$ cat src/rtl/pov_spi_loader.sv
// pov_spi_loader: SPI slave that captures six POV vectors into a shadow buffer
// and commits them to the live outputs on the vsync rising edge.
module pov_spi_loader #(
  parameter int QM          = 12,
  parameter int QN          = 12,
  parameter int SYNC_STAGES = 2
) (
  input  logic                     clk,
  input  logic                     reset,
  input  logic                     vsync,
  input  logic                     spi_sclk,
  input  logic                     spi_mosi,
  input  logic                     spi_cs_n,
  output logic signed [QM+QN-1:0]  playerX,
  output logic signed [QM+QN-1:0]  playerY,
  output logic signed [QM+QN-1:0]  facingX,
  output logic signed [QM+QN-1:0]  facingY,
  output logic signed [QM+QN-1:0]  vplaneX,
  output logic signed [QM+QN-1:0]  vplaneY,
  output logic                     o_pending,
  output logic                     o_frame_err
);
  localparam int W     = QM + QN;
  localparam int FRAME = 6 * W;
  localparam int CW    = $clog2(FRAME + 2);
  localparam logic [W-1:0] C_1P5 = W'(3) << (QN - 1);
  localparam logic [W-1:0] C_ONE = W'(1) << QN;
  localparam logic [W-1:0] C_MH  = -(W'(1) << (QN - 1));

  typedef enum logic {IDLE, SHIFT} state_t;
  state_t r_state, w_next;

  logic [SYNC_STAGES-1:0] r_sclk_s, r_mosi_s, r_cs_s;
  logic [SYNC_STAGES:0]   r_fill;
  logic                   r_sclk_d, r_cs_d, r_vs_d;
  logic [FRAME-1:0]       r_shift, r_shadow;
  logic [CW-1:0]          r_cnt;
  logic w_sclk, w_mosi, w_cs, w_sclk_rise, w_cs_fall, w_cs_rise;
  logic w_start, w_end, w_load, w_commit;

  assign w_sclk      = r_sclk_s[SYNC_STAGES-1];
  assign w_mosi      = r_mosi_s[SYNC_STAGES-1];
  assign w_cs        = r_cs_s[SYNC_STAGES-1];
  assign w_sclk_rise = w_sclk & ~r_sclk_d;
  // r_fill keeps a cs_n that was already low at reset release from looking like a frame start
  assign w_cs_fall   = r_fill[SYNC_STAGES] & r_cs_d & ~w_cs;
  assign w_cs_rise   = ~r_cs_d & w_cs;
  assign w_load      = w_end & (r_cnt == CW'(FRAME));
  assign w_commit    = vsync & ~r_vs_d & o_pending;

  always_comb begin
    w_start = (r_state == IDLE) & w_cs_fall;
    w_end   = (r_state == SHIFT) & w_cs_rise;
    w_next  = w_start ? SHIFT : w_end ? IDLE : r_state;
  end

  always_ff @(posedge clk or negedge reset) begin
    if (!reset) r_state <= IDLE;
    else        r_state <= w_next;
  end

  always_ff @(posedge clk or negedge reset) begin
    if (!reset) begin
      r_sclk_s    <= '0;
      r_mosi_s    <= '0;
      r_cs_s      <= '1;
      r_fill      <= '0;
      r_sclk_d    <= 1'b0;
      r_cs_d      <= 1'b1;
      r_vs_d      <= 1'b0;
      r_shift     <= '0;
      r_shadow    <= '0;
      r_cnt       <= '0;
      o_pending   <= 1'b0;
      o_frame_err <= 1'b0;
      playerX     <= C_1P5;
      playerY     <= C_1P5;
      facingX     <= '0;
      facingY     <= C_ONE;
      vplaneX     <= C_MH;
      vplaneY     <= '0;
    end else begin
      r_sclk_s    <= {r_sclk_s[SYNC_STAGES-2:0], spi_sclk};
      r_mosi_s    <= {r_mosi_s[SYNC_STAGES-2:0], spi_mosi};
      r_cs_s      <= {r_cs_s[SYNC_STAGES-2:0], spi_cs_n};
      r_fill      <= {r_fill[SYNC_STAGES-1:0], 1'b1};
      r_sclk_d    <= w_sclk;
      r_cs_d      <= w_cs;
      r_vs_d      <= vsync;
      o_frame_err <= w_end & ~w_load;
      if (w_start) r_cnt <= '0;
      else if (r_state == SHIFT && w_sclk_rise) begin
        r_shift <= {r_shift[FRAME-2:0], w_mosi};
        if (r_cnt != CW'(FRAME + 1)) r_cnt <= r_cnt + 1'b1;
      end
      if (w_load) r_shadow <= r_shift;
      // commit reads the old shadow, so a same-cycle load waits for the next vsync
      if (w_commit) begin
        playerX <= r_shadow[6*W-1 -: W];
        playerY <= r_shadow[5*W-1 -: W];
        facingX <= r_shadow[4*W-1 -: W];
        facingY <= r_shadow[3*W-1 -: W];
        vplaneX <= r_shadow[2*W-1 -: W];
        vplaneY <= r_shadow[W-1 -: W];
      end
      o_pending <= w_load | (o_pending & ~w_commit);
    end
  end
endmodule

$ cat config.mk
export PLATFORM = ihp-sg13g2
export DESIGN_NAME = pov_spi_loader
export DESIGN_NICKNAME = d
export VERILOG_FILES = /design/src/rtl/pov_spi_loader.sv
export SDC_FILE = /design/constraint.sdc
export NUM_CORES = 1
export LEC_CHECK = 0
export ABC_AREA = 1
export BUFFER_PORTS_ARGS = -buffer_cell sg13g2_buf_1
export CELL_PAD_IN_SITES_DETAIL_PLACEMENT = 0
export CELL_PAD_IN_SITES_GLOBAL_PLACEMENT = 2
export CORE_MARGIN = 18
export CORE_UTILIZATION = 35
export CTS_CLUSTER_DIAMETER = 150
export CTS_CLUSTER_SIZE = 6
export DETAILED_ROUTE_END_ITERATION = 16
export PLACE_DENSITY_LB_ADDON = 0.1
export SKIP_LAST_GASP = 1
export SYNTH_ARGS = -nofsm -noshare
export SYNTH_HDL_FRONTEND = slang
export SYNTH_SLANG_ARGS = --single-unit
$ cat constraint.sdc
create_clock -name clk -period 2.9 [get_ports clk]
set_input_delay 0.725 -clock clk [delete_from_list [all_inputs] [get_ports clk]]
set_output_delay 0.725 -clock clk [all_outputs]
set_load 0.01 [all_outputs]
* Word-level counts from Yosys, hierarchy flattened
Index checks and enable logic that the tools add are counted.
** Word-level totals
- Flip-flop bits (word level) :: 455
- Output and inout bits :: 146
- Logic and storage cells :: 53
** Operators by class
- Add/subtract/negate cells :: 1
- Eq/ne operators :: 2
- Multiplexer cells :: 5
- Bitwise gates (word level) :: 20
- Reductions and logical operators :: 6
** Operators with widths (number)
- 8-bit two-way mux :: 3
- 1-bit bitwise AND :: 11
- 8-bit by 1-bit adder with 8-bit output (second input constant) :: 1
- 8-bit == test (second input constant) :: 1
- 8-bit inequality test (second input constant) :: 1
- 1-bit inverter :: 8
- 2-bit nonzero test :: 3
- 2-bit AND reduction :: 2
- 1-bit two-way mux :: 2
- 1-bit logical AND :: 1
- 1-bit OR :: 1

* Longest topological paths before layout
Gate-level depths: netlist (run 1).
- Depth after elaboration :: 6
- Depth in mapped cells :: 10
- Gate-level depth less buffers :: 9

* Worst setup path after synthesis (run 1)
OpenSTA, ideal clock, no wires.
- Path kind :: input port to flip-flop
- From :: in vsync
- To :: reg playerX[0]
- Library setup time :: 0.122 ns
- Data arrival time :: 1.342 ns
- Path slack :: 1.436 ns
- Stages on the path :: 6
- Cell sequence :: nor2b_1 -> nand2_1 -> buf_2 -> buf_4 -> buf_4 -> mux2_1
** Between the ends
- Cells in the longest elaborated chain, start to end :: 2
** RTL lines
- start: declaration :: line 10 : input logic vsync,
- 1-bit bitwise AND (2 in a row) :: line 49 : assign w_commit = vsync & ~r_vs_d & o_pending;
- end signal: assignment :: line 99 : playerX <= r_shadow[6*W-1 -: W];
- end: declaration :: line 14 : output logic signed [QM+QN-1:0] playerX,
Every way passes these cells.
A chain may end at the register's enable or synchronous reset.

* Worst setup path after layout (run 1)
- From :: in vsync
- To :: reg vplaneX[18]
** Between the ends
- Cells in the longest elaborated chain, start to end :: 2
** RTL lines
- 1-bit bitwise AND (2 in a row) :: line 49
- end signal: assignment :: line 103 : vplaneX <= r_shadow[2*W-1 -: W];
- end: declaration :: line 18 : output logic signed [QM+QN-1:0] vplaneX,
Every way passes these cells.

==> impl_results.md, run 1 <==
* Run status: complete, but fails checks
* Violated checks: max-fanout violations
* Routability cong. at 0.481
* Leakage power at 3600 nW
* Share of cells above drive strength 1 at 6.47%
* Post-CTS sizing at 0
* Instance count of the mapped netlist at 1506
* First-pass GRT wire length at 81100 um
* Max-Cap Viols at 0
* Metal4 GRT Util at 0%
* Synthesized area at 0.0324 mm2
* Post-layout nets at 1890
* #FFs+latches synth at 455
* Root Driver: buf_16
* Yosys cell types at 23
* Critical path peak fanout at 8
* Max-fanout violation count at 1
* Critical path origin: vsync
* Mean post-synth cell area at 21.5 um2
* Dpl cell area at 0.0337 mm2
* GRT overflow at 0
* Clk_skew at 6.57 ps
* Slew @ Worst Pin at 460 ps
* Synth Net Count at 1512
* Num CTS Buffers at 93
* IO Port Bufs at 151
* Yosys warns at 1
* Slowest CP cell: nand2_1
* Metal2 global-route usage at 14.0%
* Core outline area at 0.0919 mm2
* Startpoint types: primary input
* # setup viols final at 0
* Post-synthesis sequential area ratio at 68.8%
* Initial antenna violation count at 0
* CP Capture Type: register
* Antenna fix cells at 0
* Critical hold path startpoint: r_cs_s[0]$_DFF_PN1_
* Area grow syn2layout at 17.7%
* Crit-path cells: buf_1 > nor2b_1 > nand2_1 > buf_4 > buf_1 > buf_1 > o21ai_1
* Metal3 Usage GRT at 10.1%
* Fin. max-slew vios at 0
* DRC at 0
* Slew HR at 81.7%
* Post-Route WL at 51100 um
* Gr busiest metal: Metal2
* Worst path arrival time at 1950 ps
* Hold-fix buffers at CTS at 0
* GR Util All Layers at 5.92%
* Cells after DPL at 1789
* Vias in the first global route at 12100
* Post-route cell area at 0.0381 mm2
* Most used cell, CP: buf_1
* Chip Width at 340 um
* Slowest stage delay, CP at 390 ps
* Post-Route Setup TNS at 0 ps
* Starting density of the core at 35.3%
* WS Path Type: in -> reg
* Pwr Density at 423 mW/mm2
* Slack of the critical path at 1150 ps
* Layout filler cell count at 5463
* Clk pin slew, worst setup/hold paths at 20 ps
* DRT Pass-1 Iters at 4
* CTS tree: built
* Post-Place Setup Slack at 741 ps
* Post-DRT Antenna Nets at 0
* Fin crit share at 60.4%
* Bufs on Longest Clock Path at 3
* Post-synth top flop: dfrbpq_1
* Row cnt at 80
* Min Tclk post-route at 1750 ps
* H-tree lvl count at 4
* Clk sinks at 455
* Via count at 10900
* R2r startpoint: r_cnt[4]$_DFFE_PN0P_
* Num ports at 152
* Layout Cells excl Fill at 1887
* Largest net degree at the start of global routing at 17
* Die Height at 340 um
* Via-to-Cell Ratio at 5.76
* Fmax at 571 MHz
* Clk Latency, worst-skew pair at 330 ps
* DP Wirelength at 37500 um
* Routed WL per cell at 27.1 um
* Initial DRC count at 393
* N_taps at 0
* Hold slack at 190 ps
* Worst min path class: reg -> reg
* Post CTS Setup Buffer Count at 0
* Hold Fails Final Rpt at 0
* Worst IR Drop VDD at 17300 uV
* RSZ-0062 raised after global routing: false
* Critical path required time at 3100 ps
* Die Footprint at 0.116 mm2
synth_stat cells, types with 3 or more instances:
library cell,instances,area (um2)
buf_8,13,307
nor2b_1,3,27.2
nor3_1,3,27.2
o21ai_1,313,2840
nand3_1,3,27.2
nand2_1,313,2270
nor2_1,12,87.1
buf_16,12,544
dfrbpq_1,455,22300
buf_2,45,408
mux2_1,125,2270
inv_1,175,953
buf_4,5,72.6
nand2_2,4,43.5
a21oi_1,4,36.3
nand4_1,3,32.7
buf_1,9,65.3
where the power goes:
part	switching, mW	internal (mW)	total (mW)
Combinational	0.329	0.131	0.460
Clock	2.08	4.84	6.93
Sequential	0.0594	8.69	8.75
path summary, 6_finish.rpt:
kind	to	slack [ps]	depth (start not counted)
setup / recovery	vplaneX[18]$_DFFE_PN1P_	1150	7
hold / removal	r_cs_s[1]$_DFF_PN1_	190	0
setup reg to reg	r_shadow[96]$_DFFE_PN0P_	1230	10
hold reg to reg	r_cs_s[1]$_DFF_PN1_	190	0
max in group asynchronous	vplaneY[6]$_DFFE_PN0P_	1360	5
min in group asynchronous	r_shadow[81]$_DFFE_PN0P_	880	2
sequential cells by signal (all words and copies together) (netlist names), 3 cells and up:
signal    cells
facingY      24
vplaneX      24
r_fill        3
vplaneY      24
facingX      24
r_cnt         8
r_shadow    144
r_shift     144
playerX      24
playerY      24
routing by layer:
| metal | vias up | routed length [um] |
|---|---|---|
| Metal4 | 2 | 63 |
| Metal3 | 16 | 23800 |
| Metal1 | 6044 | - |
| Metal5 | - | 13 |
| Metal2 | 4807 | 27200 |
cell type report:
type	count	area (um2)	share of cell area, %
tie cells	1	7.26	0.0190
multi-input cells	791	7760	20.3
flip-flops and latches	455	22300	58.4
clock buffers	97	4400	11.5
clock inverters	1	5.44	0.0143
repair buffers	367	2730	7.16
inverters	175	953	2.50
layout by cell type (no fill, tap or decap), types with 4 or more instances in the layout:
cell type	synthesis	routed
buf_16	12	97
a21oi_1	4	4
mux2_1	125	125
nand2_2	4	4
o21ai_1	313	313
dfrbpq_1	455	455
buf_2	45	12
nor2_1	12	12
buf_1	9	351
nand2_1	313	313
inv_1	175	176
worst max-delay path, delay by kind of cell:
kind	cells	cell delay, ps
AO/OA/AOI/OAI	1	100
buffers and inverters	4	610
AND/OR/NAND/NOR	2	510
cell families (layout without fill, tap and decap cells):
| group | Yosys count | in the layout | synth area share, % |
|---|---|---|---|
| other cells | 1 | 1 | 0.0224 |
| buf+inv | 259 | 640 | 7.25 |
| compound gates | 317 | 317 | 8.87 |
| simple gates | 349 | 349 | 8.07 |
| flops | 455 | 455 | 68.8 |
| mux | 125 | 125 | 7.00 |
per-stage QoR:
step | utilization, % | total power, mW
2_1_floorplan | - | 9.04
3_3_place_gp | 36.7 | 9.29
3_5_place_dp | 36.7 | 9.29
4_1_cts | 41.5 | 16.3
5_1_grt | 41.5 | 16.6
6_report | 41.5 | 16.1
Note: power is estimated with default switching activity, not from simulation.
==> run 2, diff against run 1 <==
Clock period 2.9 ns to 1.6 ns, I/O delays scaled along.
==> impl_results.md, run 2 (same netlist as run 1, synthesis figures left out) <==
* Run status: complete, but fails checks
* Violated checks: max-fanout violations
* IO Port Bufs at 151
* GRT overflow at 0
* Slack of the critical path at 314 ps
* Num CTS Buffers at 93
* Worst path arrival time at 1480 ps
* DRC at 0
* Post-Place Setup Slack at -91.2 ps
* Slowest CP cell: dfrbpq_1
* Clk Latency, worst-skew pair at 330 ps
* Metal2 wire length at 27800 um
* Slowest stage delay, CP at 190 ps
* First-pass GRT wire length at 82100 um
* # setup viols final at 0
* Crit path buf inv count at 3
* Largest net degree at the start of global routing at 17
* Worst IR Drop VDD at 10800 uV
* Critical path peak fanout at 8
* Internal cell power at 24.8 mW
* Via count at 11100
* Antenna fix cells at 0
* Most frequent cells in the layout: dfrbpq_1, buf_1, o21ai_1, nand2_1, inv_1
* Post-DRT Antenna Nets at 0
* DR WL Metal3 at 24300 um
* Switch Pwr at 4.46 mW
* Leakage power at 3590 nW
* Cells after DPL at 1820
* Core outline area at 0.0919 mm2
* Vias in the first global route at 12300
* Switching share of total power at 15.2%
* Chip Width at 340 um
* Critical path required time at 1790 ps
* Routed WL per cell at 27.2 um
* Bufs on Longest Clock Path at 3
* Worst min path class: in -> reg
* Via-to-Cell Ratio at 5.77
* Post-CTS sizing at 1
* Die Footprint at 0.116 mm2
* Max-Cap Viols at 0
* Root Driver: buf_16
* Hold Fails Final Rpt at 0
* H-tree lvl count at 4
* GR Util All Layers at 6.02%
* CP Capture Type: register
* Initial DRC count at 294
* Biggest regs: r_shadow x144, r_shift x144
* Initial antenna violation count at 0
* Power Total at 29.3 mW
* WS Path Type: reg -> reg
* Most common cell after layout, fill and taps aside: dfrbpq_1
* Slew @ Worst Pin at 352 ps
* Pwr Density at 758 mW/mm2
* Slew HR at 86.0%
* Share of cells above drive strength 1 at 8.66%
* Hold-fix buffers at CTS at 0
* Clk_skew at 6.33 ps
* Most used cell, CP: buf_1
* Metal4 wire len at 83 um
* Clk pin slew, worst setup/hold paths at 20 ps
* RSZ-0062 raised after global routing: false
* Crit-path cells: nor2_1 > nand3_1 > nor3_2 > nand2_2 > buf_4 > buf_1 > buf_1 > o21ai_1
* Starting density of the core at 35.3%
* Routability cong. at 0.483
* Cell family with most CP delay: buffers and inverters
* Layout Cells excl Fill at 1917
* Num ports at 152
* Startpoint types: register
* Die Height at 340 um
* Post-Route WL at 52100 um
* Fin. max-slew vios at 0
* Fin crit share at 80.4%
* Area grow syn2layout at 19.2%
* Row cnt at 80
* DRT Pass-1 Iters at 4
* Max-fanout violation count at 1
* Post-layout nets at 1920
* Min Tclk post-route at 1290 ps
* Logic pwr share at 3.0%
* Clk sinks at 455
* N_taps at 0
* Post CTS Setup Buffer Count at 0
* Sequential share of power at 54.2%
* Fmax at 778 MHz
* DP Wirelength at 38500 um
* Clock group share of total power at 42.8%
* R2R depth at 8
* CTS tree: built
* Hold slack at 154 ps
* Hold depth at 1
* Cell count along the critical path at 8
[run 2: area by class of cell]
class,count,area [um2]
Inverter,175,953
Clock inverter,1,5.44
Sequential cell,455,22300
Fill cell,5427,53300
Tie cell,1,7.26
Clock buffer,97,4400
Timing Repair Buffer,397,3200
Multi-Input combinational cell,791,7760
[run 2: worst reg2reg max path: stages (launching register included)]
cell,delay (ps)
dfrbpq_1,190
nor2_1,90
nand3_1,140
nor3_2,120
nand2_2,70
buf_4,120
buf_1,160
buf_1,150
o21ai_1,110
[run 2: path summary, 6_finish.rpt]
kind / start / end / slack (ps)
max reg2reg: r_cnt[3]$_DFFE_PN0P_ / r_shadow[66]$_DFFE_PN0P_ / 310
max: r_cnt[3]$_DFFE_PN0P_ / r_shadow[66]$_DFFE_PN0P_ / 310
max in group asynchronous: reset / playerX[18]$_DFFE_PN0P_ / 700
min in group asynchronous: reset / r_shift[81]$_DFFE_PN0P_ / 410
min: spi_sclk / r_sclk_s[0]$_DFF_PN0_ / 150
min reg2reg: r_sclk_s[0]$_DFF_PN0_ / r_sclk_s[1]$_DFF_PN0_ / 190
[run 2: power by group through the flow]
stage / Combinational (mW) / Clock [mW] / Sequential, mW
3_5_place_dp: 0.902 / 0 / 16.0
3_3_place_gp: 0.889 / 0 / 16.0
4_1_cts: 0.905 / 12.7 / 15.9
5_1_grt: 1.01 / 13.2 / 15.9
2_1_floorplan: 0.438 / 0 / 15.9
6_report: 0.873 / 12.5 / 15.9
[run 2: through the flow]
| step | setup TNS [ps] | instance area, um2 | utilization, % |
|---|---|---|---|
| floorplan | 0 | 32400 | - |
| global placement | 0 | 34200 | 37.2 |
| detailed placement | -371 | 34200 | 37.2 |
| CTS | 0 | 38600 | 42.0 |
| global route | 0 | 38600 | 42.0 |
| finish | 0 | 38600 | 42.0 |
[run 2: metal layers]
layer,share of wire [%],up-vias,track usage (%)
Metal1,-,6108,-
Metal2,53,4917,14.1
Metal3,47,30,10.3
Metal4,0.16,0,0
Metal5,0,-,0
